--- config.mk ---
export PLATFORM = ihp-sg13g2
export DESIGN_NAME = mips_cpu_store_unit
export DESIGN_NICKNAME = d
export VERILOG_FILES = /design/src/rtl/mips_cpu_pkg.sv /design/src/rtl/mips_cpu_store_align.sv /design/src/rtl/mips_cpu_store_unit.sv
export SDC_FILE = /design/constraint.sdc
export NUM_CORES = 1
export LEC_CHECK = 0
export ABC_AREA = 0
export BUFFER_PORTS_ARGS = -buffer_cell sg13g2_buf_2
export CAP_MARGIN = 15
export CORE_ASPECT_RATIO = 2
export CORE_MARGIN = 24
export CORE_UTILIZATION = 51
export CTS_BUF_LIST = sg13g2_buf_8
export CTS_CLUSTER_DIAMETER = 60
export CTS_CLUSTER_SIZE = 7
export DETAILED_ROUTE_END_ITERATION = 8
export GPL_ROUTABILITY_DRIVEN = 0
export MAX_ROUTING_LAYER = Metal4
export PLACE_DENSITY_LB_ADDON = 0.1
export SLEW_MARGIN = 20
export SYNTH_ARGS = -nofsm -noshare
export SYNTH_HDL_FRONTEND = slang
export SYNTH_SLANG_ARGS = --single-unit
export TNS_END_PERCENT = 30
--- constraint.sdc ---
create_clock -name clk -period 2.3 [get_ports clk]
set_input_delay 0.345 -clock clk [delete_from_list [all_inputs] [get_ports clk]]
set_output_delay 0.345 -clock clk [all_outputs]
set_load 0.01 [all_outputs]
--- src/rtl/mips_cpu_pkg.sv ---
// Shared MIPS CPU definitions: store opcodes and store-unit FSM states.
package mips_cpu_pkg;

  localparam logic [5:0] OP_SB  = 6'b101000;
  localparam logic [5:0] OP_SH  = 6'b101001;
  localparam logic [5:0] OP_SWL = 6'b101010;
  localparam logic [5:0] OP_SW  = 6'b101011;
  localparam logic [5:0] OP_SWR = 6'b101110;

  typedef enum logic [1:0] {
    IDLE  = 2'd0,
    ISSUE = 2'd1,
    RESP  = 2'd2
  } store_state_t;

endpackage

--- src/rtl/mips_cpu_store_align.sv ---
// Combinational lane steering for stores: opcode, byte offset and rt value
// become little-endian lane data plus byte enables.
module mips_cpu_store_align
  import mips_cpu_pkg::*;
(
  input  logic [5:0]  opcode_i,
  input  logic [1:0]  off_i,
  input  logic [31:0] rt_i,
  output logic [31:0] data_o,
  output logic [3:0]  be_o,
  output logic        misaligned_o,
  output logic        is_store_o
);

  // Shift amounts for the unaligned-word pair: swl keeps the top (off+1)
  // bytes of rt, moved down to the bottom lanes; swr moves rt up by off.
  logic [1:0] inv_off;
  logic [4:0] swl_sh;
  logic [4:0] swr_sh;

  assign inv_off = 2'd3 - off_i;
  assign swl_sh  = {inv_off, 3'b000};
  assign swr_sh  = {off_i, 3'b000};

  // Decode opcode into lane data, enables and alignment fault.
  always_comb begin
    data_o       = 32'd0;
    be_o         = 4'b0000;
    misaligned_o = 1'b0;
    is_store_o   = 1'b0;
    case (opcode_i)
      OP_SB: begin
        is_store_o = 1'b1;
        be_o       = 4'b0001 << off_i;
        data_o     = {4{rt_i[7:0]}};
      end
      OP_SH: begin
        is_store_o   = 1'b1;
        misaligned_o = off_i[0];
        be_o         = off_i[1] ? 4'b1100 : 4'b0011;
        data_o       = {2{rt_i[15:0]}};
      end
      OP_SW: begin
        is_store_o   = 1'b1;
        misaligned_o = (off_i != 2'd0);
        be_o         = 4'b1111;
        data_o       = rt_i;
      end
      OP_SWL: begin
        is_store_o = 1'b1;
        be_o       = 4'b1111 >> inv_off;
        data_o     = rt_i >> swl_sh;
      end
      OP_SWR: begin
        is_store_o = 1'b1;
        be_o       = 4'b1111 << off_i;
        data_o     = rt_i << swr_sh;
      end
      default: begin
        is_store_o = 1'b0;
      end
    endcase
  end

endmodule

--- src/rtl/mips_cpu_store_unit.sv ---
// Store unit: turns sb/sh/sw/swl/swr into a single aligned 32-bit bus write,
// stalls the CPU while the bus waits, and reports misalignment and timeouts.
module mips_cpu_store_unit
  import mips_cpu_pkg::*;
#(
  parameter int unsigned TIMEOUT_CYCLES = 16
) (
  input  logic        clk,
  input  logic        rst,
  input  logic        start,
  input  logic [5:0]  opcode,
  input  logic [31:0] eff_addr,
  input  logic [31:0] rt_data,
  output logic        busy,
  output logic        done,
  output logic        addr_err,
  output logic        bus_err,
  output logic [31:0] mem_address,
  output logic        mem_write,
  output logic [31:0] mem_writedata,
  output logic [3:0]  mem_byteenable,
  input  logic        mem_waitrequest
);

  localparam logic [31:0] TO_LIMIT = TIMEOUT_CYCLES;

  store_state_t state_q, state_d;
  logic [31:0]  addr_q, addr_d;
  logic [31:0]  wdata_q, wdata_d;
  logic [3:0]   be_q, be_d;
  logic [31:0]  cnt_q, cnt_d;
  logic         aerr_q, aerr_d;
  logic         berr_q, berr_d;

  logic [31:0]  al_data;
  logic [3:0]   al_be;
  logic         al_misaligned;
  logic         al_is_store;

  mips_cpu_store_align u_align (
    .opcode_i     (opcode),
    .off_i        (eff_addr[1:0]),
    .rt_i         (rt_data),
    .data_o       (al_data),
    .be_o         (al_be),
    .misaligned_o (al_misaligned),
    .is_store_o   (al_is_store)
  );

  // State, captured write and error flags; async reset drops the bus cycle at once.
  always_ff @(posedge clk or posedge rst) begin
    if (rst) begin
      state_q <= IDLE;
      addr_q  <= 32'd0;
      wdata_q <= 32'd0;
      be_q    <= 4'b0000;
      cnt_q   <= 32'd0;
      aerr_q  <= 1'b0;
      berr_q  <= 1'b0;
    end else begin
      state_q <= state_d;
      addr_q  <= addr_d;
      wdata_q <= wdata_d;
      be_q    <= be_d;
      cnt_q   <= cnt_d;
      aerr_q  <= aerr_d;
      berr_q  <= berr_d;
    end
  end

  // Next-state logic: accept in IDLE, hold the write in ISSUE, pulse in RESP.
  always_comb begin
    state_d = state_q;
    addr_d  = addr_q;
    wdata_d = wdata_q;
    be_d    = be_q;
    cnt_d   = cnt_q;
    aerr_d  = aerr_q;
    berr_d  = berr_q;
    case (state_q)
      IDLE: begin
        aerr_d = 1'b0;
        berr_d = 1'b0;
        cnt_d  = 32'd0;
        if (start && al_is_store) begin
          if (al_misaligned) begin
            aerr_d  = 1'b1;
            state_d = RESP;
          end else begin
            addr_d  = {eff_addr[31:2], 2'b00};
            wdata_d = al_data;
            be_d    = al_be;
            state_d = ISSUE;
          end
        end
      end
      ISSUE: begin
        if (!mem_waitrequest) begin
          cnt_d   = 32'd0;
          state_d = RESP;
        end else if ((TO_LIMIT != 32'd0) && (cnt_q + 32'd1 == TO_LIMIT)) begin
          cnt_d   = 32'd0;
          berr_d  = 1'b1;
          state_d = RESP;
        end else begin
          cnt_d = cnt_q + 32'd1;
        end
      end
      RESP: begin
        aerr_d  = 1'b0;
        berr_d  = 1'b0;
        state_d = IDLE;
      end
      default: begin
        state_d = IDLE;
      end
    endcase
  end

  // Bus strobe follows ISSUE; lane data and enables are forced to zero outside it.
  always_comb begin
    mem_write      = (state_q == ISSUE);
    busy           = (state_q != IDLE);
    done           = (state_q == RESP);
    addr_err       = aerr_q;
    bus_err        = berr_q;
    mem_address    = addr_q;
    mem_writedata  = mem_write ? wdata_q : 32'd0;
    mem_byteenable = mem_write ? be_q : 4'b0000;
  end

endmodule

Word level (Yosys, flattened, before mapping). Index checks and enable logic that the tools add are counted.

Add/sub/neg operators: 2. Multipliers: 0. Div/mod/pow operators: 0. $lt $le $gt $ge: 0. Eq/ne operators: 12. Shift-type cells: 5. Multiplexer cells: 21. Bitwise gates (word level): 1. Reduce and logical (&&, ||, !) cells: 12.

Operator list (number): case mux 32 bit (5 select lines) (1); 2-to-1 mux 32 bit (3); case mux 32 bit (2 select lines) (1); adder 32 x 1 -> 32 bit (second input constant) (1); equality test 32 x 5 -> 1 bit (second input constant) (1); << shifter 32 x 5 -> 32 bit (1); >> shifter 32 x 5 -> 32 bit (1); equality test 6 bit (second input constant) (5); case mux 4 bit (5 select lines) (1); nonzero test 2 bit (5); 2-to-1 mux 2 bit (4); 2-to-1 mux 4 bit (2); case mux 1 bit (2 select lines) (3); AND reduction 3 bit (2); 2-to-1 mux 1 bit (5); OR reduction 5 bit (1); inequality test 2 x 1 -> 1 bit (second input constant) (2); case mux 2 bit (2 select lines) (1); << shifter 1 x 2 -> 4 bit (first input constant) (1); << shifter 4 x 2 -> 4 bit (first input constant) (1); >> shifter 4 x 2 -> 4 bit (first input constant) (1); inequality test 3 x 2 -> 1 bit (second input constant) (1); equality test 2 x 1 -> 1 bit (second input constant) (1); equality test 2 bit (second input constant) (1); 7 further kinds (7).

Register bits: 102. Latch bits: 0. Bits in writable memories: 0. Memory bits (read-only): 0. Input port bits: 74. Output and inout port bits: 73. Logic and storage cells: 60. Memories: 0.

Depth between registers and ports, before layout. Gate-level depths: netlist (run 1).

Word-level depth: 6. Depth in mapped cells: 11. Gate-level depth less buffers: 7.

Cells and area by module. A second synthesis (run 1) with hierarchy kept.

Cell total of the unflattened synthesis: 713. Area, all modules: 11578.5 um2.

Modules (own cells, without submodules): mips_cpu_store_unit (times used 1, cells an instance 449, area an instance 8937.7 um2, sequential area each 4996.9 um2); mips_cpu_store_align (times used 1, cells an instance 264, area an instance 2640.8 um2, sequential area each 0.0 um2).

Worst setup path before layout (run 1). No wires, ideal clock.

Path type: input to register. From: input port eff_addr[0]. To: register wdata_q[27]. Setup time: 0.126 ns. Data arrival time: 1.497 ns. Required time: 2.174 ns. Slack: 0.677 ns. Stages: 6. Buffers on the path: 3. Path through: buf_1 > buf_1 > buf_1 > mux4_1 > a221oi_1 > o21ai_1.

Cells in the longest elaborated chain, start to end: 4. Elaborated cells between the ends (all ways): 8. Those cells by class: add/sub: 1; shift: 2; mux: 2; bitwise: 1; reduce/logical: 2.

Ends and longest elaborated chain: from (decl) (RTL line mips_cpu_store_unit.sv:12) `input logic [31:0] eff_addr,`; parallel branches: the longest is 4 deep, another holds subtractor 2 bit; to (signal assigned) (RTL line mips_cpu_store_unit.sv:63) `wdata_q <= wdata_d;`; to (decl) (RTL line mips_cpu_store_unit.sv:29) `logic [31:0] wdata_q, wdata_d;`.

Parallel ways; which one is timed is not known. A chain may end at the register's enable or synchronous reset.

Worst setup path after layout (run 1).
From: register cnt_q[12]. To: register state_q[1].

Cells in the longest elaborated chain, start to end: 4.

Ends and longest elaborated chain: from (decl) (RTL line mips_cpu_store_unit.sv:31) `logic [31:0] cnt_q, cnt_d;`; from (signal assigned) (RTL line mips_cpu_store_unit.sv:65) `cnt_q <= cnt_d;`; adder 32 x 1 -> 32 bit (RTL line mips_cpu_store_unit.sv:101) `end else if ((TO_LIMIT != 32'd0) && (cnt_q + 32'd1 == TO_LIMIT)) begin`; equality test 32 x 5 -> 1 bit (RTL line mips_cpu_store_unit.sv:101); inequality test 3 x 2 -> 1 bit (no source line); AND reduction 2 bit (no source line); to (signal assigned) (RTL line mips_cpu_store_unit.sv:61) `state_q <= state_d;`; to (decl) (RTL line mips_cpu_store_unit.sv:27) `store_state_t state_q, state_d;`.

Every way passes these cells.

==> impl_metrics.py, run 1 <==
metrics = {
    "flow_run": {
        "cap_viol_max_count": 0,
    },
    "detailed_routing": {
        "firstDrtPassIters": 4,
        "wl_um": 26900,
        "routed_via_density": 6.81,
        "wl_metal4_um": 2130,
        "wl_metal3_um": 9650,
        "post_drt_wl_per_cell_um": 31.9,
        "wl_metal2_um": 15100,
        "drt_iter0_drc": 399,
        "route.vias.total": 5746,
        "route.detailed.drc": 0,
        "drtAntennaViolNets": 0,
    },
    "global_route": {
        "antenna_found_initial": 0,
        "grt_max_degree": 17,
        "grt_use_total": 0.130,
        "grt_pass1_vias": 5580,
        "grt_pass1_wl_um": 40500,
        "overflow": 0,
    },
    "timing": {
        "relSlewSlack": 0.852,
        "period_share": 0.851,
        "max_freq_ghz": 0.511,
        "worst_slew_pin_slew_ns": 0.372,
        "fanout_violations": 1,
        "setup_violations": 0,
        "period_needed_ns": 1.96,
        "hold_viol": 0,
        "tns_ns": 0,
        "maxSlewViolCount": 0,
        "rsz0062_at_grt": "false",
        "fin_skew_ns": 0.00859,
    },
    "clock_tree": {
        "clkTransAtPathRegs_ns": 0.03,
        "cts_sinks": 102,
        "clock-root-buffer": "buf_8",
        "numCtsBuffers": 17,
        "tritoncts": "done",
        "cts_resized": 0,
        "clock_path_buffers": 2,
        "holdBufCountCts": 0,
        "clock_latency_ns": 0.23,
        "cts.htree.levels": 4,
        "cts_setup_buffers": 0,
    },
    "yosys": {
        "avgSynthCellArea_um2": 16.4,
        "yosys_register_bits": 102,
        "synth.distinct_cells": 35,
        "ys_seq_area_frac": 0.458,
        "postSynthCellCount": 665,
        "synthesis.area_um2": 10900,
        "ys_warn_count": 1,
    },
    "setup_path": {
        "critical_path.startpoint_type": "flop",
        "crit_slowest_cell": "nand4_1",
        "cp_max_fo": 8,
        "crit_required_ns": 2.38,
        "cp_cell_sequence": "nand4_1, or4_1, buf_1, a21o_1, a22oi_1, nand4_1, a221oi_1",
        "cp.arrival_ns": 2.04,
        "critPathMaxStageDelay_ns": 0.34,
        "criticalPathCategory": "flop to flop",
        "worst_path_most_repeated_cell": "nand4_1",
        "cp-end-kind": "flop",
    },
    "status": {
        "violations": "fanout limit",
        "status": "complete, but fails checks",
    },
    "floorplanning": {
        "io_pins": 147,
        "nWellTaps": 0,
        "die_area_um2": 38600,
        "die_h_um": 255,
        "rows": 54,
        "die_x_um": 151,
        "start_util": 0.518,
        "core_um2": 21100,
    },
    "finish": {
        "layoutNonFillerInstCount": 844,
        "layout_commonest_cell": "buf_2",
        "layout_common_cells": "buf_2 (149), dfrbpq_1 (102), o21ai_1 (98)",
        "area_growth_pct": 15.5,
        "fill_cells": 1168,
        "final_layout_size_suffix_gt1_frac": 0.205,
        "n_antenna_cell": 0,
        "fin_nets": 910,
    },
    "pwr": {
        "p_leak_nw": 588,
        "pwr_density_cell_nw_per_um2": 327,
        "vdd_drop_max_v": 0.00445,
    },
    "hold_path": {
        "min_path_type": "flop to flop",
    },
    "placement": {
        "hpwl_um": 22400,
        "numPortBuffers": 144,
        "dpl.cell_count": 817,
    },
}
==> synth_stat cells <==
library cell	n	area, um2
dfrbpq_1	102	5000
o21ai_1	98	889
nand2_1	66	479
and2_1	54	490
nor2_1	48	348
buf_1	45	327
mux2_1	40	726
a221oi_1	27	392
a21oi_1	26	236
a22oi_1	19	206
a21o_1	17	216
nand3_1	13	118
nand4_1	12	131
nor3_1	9	81.6
buf_4	8	116
inv_1	8	43.5
mux4_1	8	305
nand2b_1	8	72.6
nor2b_1	8	72.6
and4_1	7	102
buf_2	7	63.5
buf_8	5	118
nor4_1	5	54.4
and3_1	4	50.8
or2_1	4	36.3
nand3b_1	3	38.1
or4_1	3	43.5
or4_2	2	32.7
xnor2_1	2	29.0
xor2_1	2	29.0
a21oi_2	1	14.5
nor3_2	1	16.3
nor4_2	1	21.8
or3_1	1	12.7
tielo	1	7.26
==> logic make-up (layout without fill, tap and decap cells) <==
kind of cell	after synthesis	count (layout)	synth area share
DFF	102	102	0.458
xor gates and xnor gates	4	4	0.00532
AOI/OAI and AO/OA	188	188	0.179
and+or+nand+nor	249	249	0.202
buffers and inverters	73	251	0.0612
muxes	48	48	0.0944
other	1	2	0.000665
==> worst max-delay path: cells and delay by family, from the launching register on <==
kind,cells,cell delay (ns)
AOI/OAI and AO/OA,3,0.44
and+or+nand+nor,3,0.95
buffers and inverters,1,0.19
DFF,1,0.23
==> worst paths after layout <==
check                                             start                     endpoint  slack (ns)  cells after the start
worst min register to register  wdata_q[12]$_DFFE_PP0P_      wdata_q[12]$_DFFE_PP0P_        0.28                      2
max in group asynchronous                           rst         addr_err$_DFFE_PP0P_        1.25                      5
min in group asynchronous                           rst  mem_address[21]$_DFFE_PP0P_        0.38                      2
worst min-delay path            wdata_q[12]$_DFFE_PP0P_      wdata_q[12]$_DFFE_PP0P_        0.28                      2
worst max-delay path              cnt_q[12]$_DFFE_PP0P_       state_q[1]$_DFFE_PP0P_        0.34                      7
worst max register to register    cnt_q[12]$_DFFE_PP0P_       state_q[1]$_DFFE_PP0P_        0.34                      7
==> cell type report <==
| type | instances | area (um2) | share of cell area |
|---|---|---|---|
| multi-input combinational | 489 | 5240 | 0.416 |
| inverter | 8 | 45.4 | 0.00360 |
| timing repair buffer | 216 | 1850 | 0.147 |
| clock inverter | 10 | 54.4 | 0.00432 |
| clock buffer | 17 | 401 | 0.0318 |
| tie | 2 | 14.5 | 0.00115 |
| sequential | 102 | 5000 | 0.396 |
==> per-stage QoR <==
| step | power [mW] | area [um2] | hold WS, ns | util | worst slack [ns] |
|---|---|---|---|---|---|
| 6_report | 4.12 | 12600 | 0.282 | 0.599 | 0.342 |
| 3_5_place_dp | 3.15 | 12200 | 0.275 | 0.577 | 0.375 |
| 3_3_place_gp | 3.13 | 12200 | 0.272 | 0.577 | 0.441 |
| 5_1_grt | 4.25 | 12600 | 0.268 | 0.599 | 0.185 |
| 4_1_cts | 4.14 | 12600 | 0.281 | 0.599 | 0.363 |
| 2_1_floorplan | 2.91 | 10900 | 0.262 | - | 0.677 |
==> power breakdown <==
group          switching [mW]  internal, mW
registers              0.0554          2.61
clock network           0.444         0.552
logic                   0.228         0.226
total                   0.727          3.39
==> sequential cells by signal (all words and copies together) (netlist names) <==
signal / flops
addr_err: 1
be_q: 4
bus_err: 1
cnt_q: 32
mem_address: 30
state_q: 2
wdata_q: 32
==> layer usage <==
layer	vias to the layer above	track usage	share of wire
Metal5	-	-	0
Metal1	2821	-	-
Metal4	0	0.0154	0.079
Metal3	252	0.115	0.36
Metal2	2673	0.264	0.56
Power figures use the tool's default switching activity.
==> inputs of run 2 (changes only) <==
--- a/config.mk
+++ b/config.mk
@@ -9,7 +9,6 @@
 export BUFFER_PORTS_ARGS = -buffer_cell sg13g2_buf_2
 export CAP_MARGIN = 15
 export CORE_ASPECT_RATIO = 2
-export CORE_MARGIN = 24
 export CORE_UTILIZATION = 51
 export CTS_BUF_LIST = sg13g2_buf_8
 export CTS_CLUSTER_DIAMETER = 60
==> run 2 against run 1 <==
Effect of this change: flip-flop and latch count is the same; largest power group unchanged; largest cell class unchanged; routed wire length is 3.0% lower; global-route usage is 1.8 points higher; highest routed layer unchanged; core utilization increased by 0.42 points; critical path type is now flop to output pin; critical path depth stayed put; die area decreased by 13%; cell count increased by 0.71%; register-to-register slack gained 0.12 ns; the flow still finishes with violations (fanout limit).
==> impl_metrics.py, run 2 (same netlist as run 1, synthesis figures left out) <==
metrics = {
    "floorplanning": {
        "rows": 54,
        "io_pins": 147,
        "start_util": 0.521,
        "die_area_um2": 33500,
        "die_x_um": 138,
        "nWellTaps": 0,
        "core_um2": 21000,
        "die_h_um": 242,
    },
    "setup_path": {
        "cp.arrival_ns": 1.56,
        "crit_required_ns": 1.96,
        "timing.rr.start": "cnt_q[17]$_DFFE_PP0P_",
        "cp-end-kind": "output pin",
        "critical_path.startpoint_type": "flop",
        "crit_path_start": "state_q[0]$_DFFE_PP0P_",
        "cp_max_fo": 8,
        "criticalPathCategory": "flop to output pin",
    },
    "finish": {
        "n_antenna_cell": 0,
        "final_layout_size_suffix_gt1_frac": 0.200,
        "layout_common_cells": "buf_2 (146), dfrbpq_1 (102), o21ai_1 (98)",
        "area_growth_pct": 15.8,
        "final_cell_area_um2": 12600,
        "multiInputGateArea_um2": 5240,
        "layout_commonest_cell": "buf_2",
        "fin_nets": 916,
        "fill_cells": 1129,
        "final_util": 0.603,
        "regArea_um2": 5000,
    },
    "pwr": {
        "switchingPower_mw": 0.738,
        "combPwrFrac": 0.109,
        "p_leak_nw": 590,
        "swShare": 0.179,
        "power_frac_clock": 0.245,
        "p_seq_frac": 0.646,
        "vdd_drop_max_v": 0.00358,
        "pwr_density_cell_nw_per_um2": 327,
        "intPower_mw": 3.39,
    },
    "clock_tree": {
        "clock_latency_ns": 0.23,
        "cts.htree.levels": 4,
        "cts_resized": 0,
        "cts_setup_buffers": 0,
        "clkTransAtPathRegs_ns": 0.03,
        "tritoncts": "done",
        "numCtsBuffers": 17,
        "clock-root-buffer": "buf_8",
        "clock_path_buffers": 2,
        "cts_sinks": 102,
        "holdBufCountCts": 0,
    },
    "timing": {
        "worst_slew_pin_slew_ns": 0.432,
        "fanout_violations": 1,
        "hold_viol": 0,
        "rsz0062_at_grt": "false",
        "fin_skew_ns": 0.00446,
        "tns_ns": 0,
        "max_freq_ghz": 0.526,
        "period_needed_ns": 1.90,
        "holdWs_ns": 0.281,
        "fin_ws_ns": 0.397,
        "relSlewSlack": 0.828,
        "setup_violations": 0,
        "period_share": 0.827,
        "maxSlewViolCount": 0,
    },
    "hold_path": {
        "min_path_type": "flop to flop",
        "hp-start": "wdata_q[0]$_DFFE_PP0P_",
    },
    "detailed_routing": {
        "drt_iter0_drc": 475,
        "route.vias.total": 5836,
        "post_drt_wl_per_cell_um": 30.7,
        "drtAntennaViolNets": 0,
        "firstDrtPassIters": 4,
        "routed_via_density": 6.87,
        "wl_um": 26100,
        "route.detailed.drc": 0,
    },
    "global_route": {
        "antenna_found_initial": 0,
        "grt_pass1_vias": 5547,
        "grt_use_total": 0.147,
        "grt_pass1_wl_um": 39500,
        "grt_max_degree": 17,
        "overflow": 0,
    },
    "placement": {
        "place_ws_ns": 0.370,
        "numPortBuffers": 144,
        "hpwl_um": 21500,
        "placed_area_um2": 12200,
    },
    "flow_run": {
        "cap_viol_max_count": 0,
    },
    "status": {
        "violations": "fanout limit",
        "status": "complete, but fails checks",
    },
}
[run 2: changes by cell type in the layout (fill, tap and decap cells not counted), sizes merged]
cell / before / now
buf: 233 / 239
[run 2: worst max-delay path, stage by stage, from the launching register on]
cell and delay, ns:
dfrbpq_1 0.23, inv_1 0.07, nor2_1 0.34, buf_1 0.22, buf_1 0.12, buf_1 0.14
and2_1 0.12, buf_2 0.08
[run 2: cell type report]
class,instances,area share
Sequential cell,102,0.395
Clock buffer,17,0.0317
Tie cell,2,0.00115
Multi-Input combinational cell,489,0.415
Timing Repair Buffer,222,0.149
Inverter,8,0.00359
Clock inverter,10,0.00431
[run 2: per-layer routing]
| metal | GRT usage | part of all wire | routed length, um | up-vias |
|---|---|---|---|---|
| Metal1 | - | - | - | 2837 |
| Metal2 | 0.313 | 0.57 | 14900 | 2724 |
| Metal3 | 0.124 | 0.35 | 9250 | 275 |
| Metal4 | 0.0136 | 0.075 | 1960 | 0 |
| Metal5 | - | 0 | 0 | - |
[run 2: path summary, 6_finish.rpt]
kind	endpoint	slack (ns)	cells after the start
setup / recovery	mem_writedata[4]	0.40	7
hold / removal	wdata_q[0]$_DFFE_PP0P_	0.28	2
setup reg to reg	state_q[1]$_DFFE_PP0P_	0.46	6
hold reg to reg	wdata_q[0]$_DFFE_PP0P_	0.28	2
max in group asynchronous	wdata_q[26]$_DFFE_PP0P_	1.26	5
min in group asynchronous	mem_address[21]$_DFFE_PP0P_	0.36	2
[run 2: power groups by stage]
| stage | clock network (mW) | registers [mW] | logic (mW) |
|---|---|---|---|
| after floorplan | 0 | 2.71 | 0.199 |
| after global placement | 0 | 2.69 | 0.441 |
| after detailed placement | 0 | 2.69 | 0.453 |
| after CTS | 1.03 | 2.67 | 0.454 |
| after global routing | 1.09 | 2.68 | 0.486 |
| final | 1.01 | 2.67 | 0.451 |
[run 2: per-stage QoR]
step,power [mW],cells
global route,4.25,850
global placement,3.13,823
detailed placement,3.15,823
floorplan,2.91,666
finish,4.13,850
CTS,4.15,850
==> inputs of run 3 (changes only) <==
--- a/config.mk
+++ b/config.mk
@@ -9,7 +9,7 @@
 export BUFFER_PORTS_ARGS = -buffer_cell sg13g2_buf_2
 export CAP_MARGIN = 15
 export CORE_ASPECT_RATIO = 2
-export CORE_UTILIZATION = 51
+export CORE_UTILIZATION = 57
 export CTS_BUF_LIST = sg13g2_buf_8
 export CTS_CLUSTER_DIAMETER = 60
 export CTS_CLUSTER_SIZE = 7
==> constraint.sdc (replaced) <==
create_clock -name clk -period 1.9 [get_ports clk]
set_input_delay 0.285 -clock clk [delete_from_list [all_inputs] [get_ports clk]]
set_output_delay 0.285 -clock clk [all_outputs]
set_load 0.01 [all_outputs]
==> run 3 against run 2 <==
Effect of this change: design area rose by 1.5%; the run still ends with fanout limit unresolved; routed wire length grew 6.1%; worst setup slack worse by 0.17 ns; highest routed layer unchanged; critical endpoint is now cnt_q[20]$_DFFE_PP0P_.
==> impl_metrics.py, run 3 (same netlist as run 1, synthesis figures left out) <==
metrics = {
    "detailed_routing": {
        "drt_iter0_drc": 564,
        "wl_um": 27700,
        "routed_via_density": 6.90,
        "firstDrtPassIters": 5,
        "route.detailed.drc": 0,
        "post_drt_wl_per_cell_um": 31.8,
        "route.vias.total": 6007,
        "drtAntennaViolNets": 0,
    },
    "finish": {
        "multiInputGateArea_um2": 5240,
        "regArea_um2": 5000,
        "final_cell_area_um2": 12800,
        "area_growth_pct": 17.5,
        "fin_nets": 936,
        "layout_commonest_cell": "buf_2",
        "fill_cells": 946,
        "layout_common_cells": "buf_2 (151), dfrbpq_1 (102), o21ai_1 (98)",
        "n_antenna_cell": 0,
        "final_layout_size_suffix_gt1_frac": 0.203,
    },
    "floorplanning": {
        "die_h_um": 231,
        "io_pins": 147,
        "core_um2": 18800,
        "start_util": 0.581,
        "rows": 51,
        "nWellTaps": 0,
        "die_x_um": 133,
        "die_area_um2": 30600,
    },
    "hold_path": {
        "hp-start": "eff_addr[27]",
        "hold_depth": 2,
        "min_path_type": "input port to flop",
    },
    "setup_path": {
        "r2r_cells": 9,
        "crit_path_start": "cnt_q[1]$_DFFE_PP0P_",
        "critical_path.startpoint_type": "flop",
        "cp.arrival_ns": 1.78,
        "timing.rr.start": "cnt_q[1]$_DFFE_PP0P_",
        "critPathMaxStageDelay_ns": 0.25,
        "cp_max_fo": 7,
        "cp-end-kind": "flop",
        "cp_cell_sequence": "nand4_1, buf_1, nor4_2, buf_1, and2_1, and4_1, nor2_1, o21ai_1, o21ai_1",
        "cp_top_family": "simple AND/OR/NAND/NOR gates",
        "crit_slowest_cell": "and4_1",
        "criticalPathCategory": "flop to flop",
        "cp.depth": 9,
        "crit_required_ns": 2.01,
        "crit_buf_inv": 2,
    },
    "placement": {
        "placed_area_um2": 12400,
        "numPortBuffers": 144,
        "place_ws_ns": 0.180,
        "hpwl_um": 22800,
    },
    "pwr": {
        "p_leak_nw": 444,
        "vdd_drop_max_v": 0.00394,
        "pwr_density_cell_nw_per_um2": 391,
        "power_mw": 5.01,
    },
    "clock_tree": {
        "clock_latency_ns": 0.23,
        "cts.htree.levels": 4,
        "clkTransAtPathRegs_ns": 0.04,
        "tritoncts": "done",
        "holdBufCountCts": 0,
        "cts_setup_buffers": 0,
        "clock_path_buffers": 2,
        "numCtsBuffers": 17,
        "cts_resized": 0,
        "clock-root-buffer": "buf_8",
        "cts_sinks": 102,
    },
    "global_route": {
        "grt_pass1_vias": 5728,
        "grt_pass1_wl_um": 41900,
        "overflow": 0,
        "antenna_found_initial": 0,
        "grt_use_total": 0.171,
        "grt_max_degree": 17,
    },
    "timing": {
        "hold_viol": 0,
        "max_freq_ghz": 0.598,
        "holdWs_ns": 0.248,
        "maxSlewViolCount": 0,
        "fin_ws_ns": 0.226,
        "period_needed_ns": 1.67,
        "fin_skew_ns": 0.00475,
        "rsz0062_at_grt": "false",
        "worst_slew_pin_slew_ns": 0.386,
        "tns_ns": 0,
        "setup_violations": 0,
        "relSlewSlack": 0.846,
        "fanout_violations": 1,
        "period_share": 0.881,
    },
    "status": {
        "status": "complete, but fails checks",
        "violations": "fanout limit",
    },
    "flow_run": {
        "cap_viol_max_count": 0,
    },
}
[run 3: changes by cell type in the layout (fill, tap and decap cells not counted)]
cell | before | now
buf_1 | 75 | 88
buf_2 | 146 | 151
buf_8 | 17 | 19
[run 3: final cells by class]
cell class,count,share of cell area
multi-input combinational,489,0.409
sequential,102,0.390
timing repair buffer,242,0.161
clock buffer,17,0.0313
clock inverter,10,0.00424
inverter,8,0.00354
tie,2,0.00113
[run 3: final timing paths]
kind / slack (ns) / end
worst max-delay path: 0.23 / cnt_q[20]$_DFFE_PP0P_
min in group asynchronous: 0.33 / cnt_q[28]$_DFFE_PP0P_
worst max register to register: 0.23 / cnt_q[20]$_DFFE_PP0P_
max in group asynchronous: 1.00 / be_q[3]$_DFFE_PP0P_
worst min-delay path: 0.25 / mem_address[27]$_DFFE_PP0P_
worst min register to register: 0.28 / wdata_q[30]$_DFFE_PP0P_
[run 3: where the power goes]
| group | switching, mW | internal, mW | total (mW) |
|---|---|---|---|
| Combinational | 0.287 | 0.277 | 0.564 |
| Sequential | 0.0672 | 3.16 | 3.23 |
| Clock | 0.552 | 0.669 | 1.22 |
[run 3: layer usage]
metal	share of wire	global-route usage	up-vias	routed length, um
Metal1	-	-	2877	-
Metal2	0.55	0.360	2797	15200
Metal3	0.35	0.143	333	9670
Metal4	0.10	0.0180	0	2760
Metal5	0	-	-	0
[run 3: stage by stage]
stage,cells,utilization
after CTS,870,0.683
after global routing,870,0.683
after floorplan,666,-
final,870,0.683
after detailed placement,843,0.659
after global placement,843,0.659
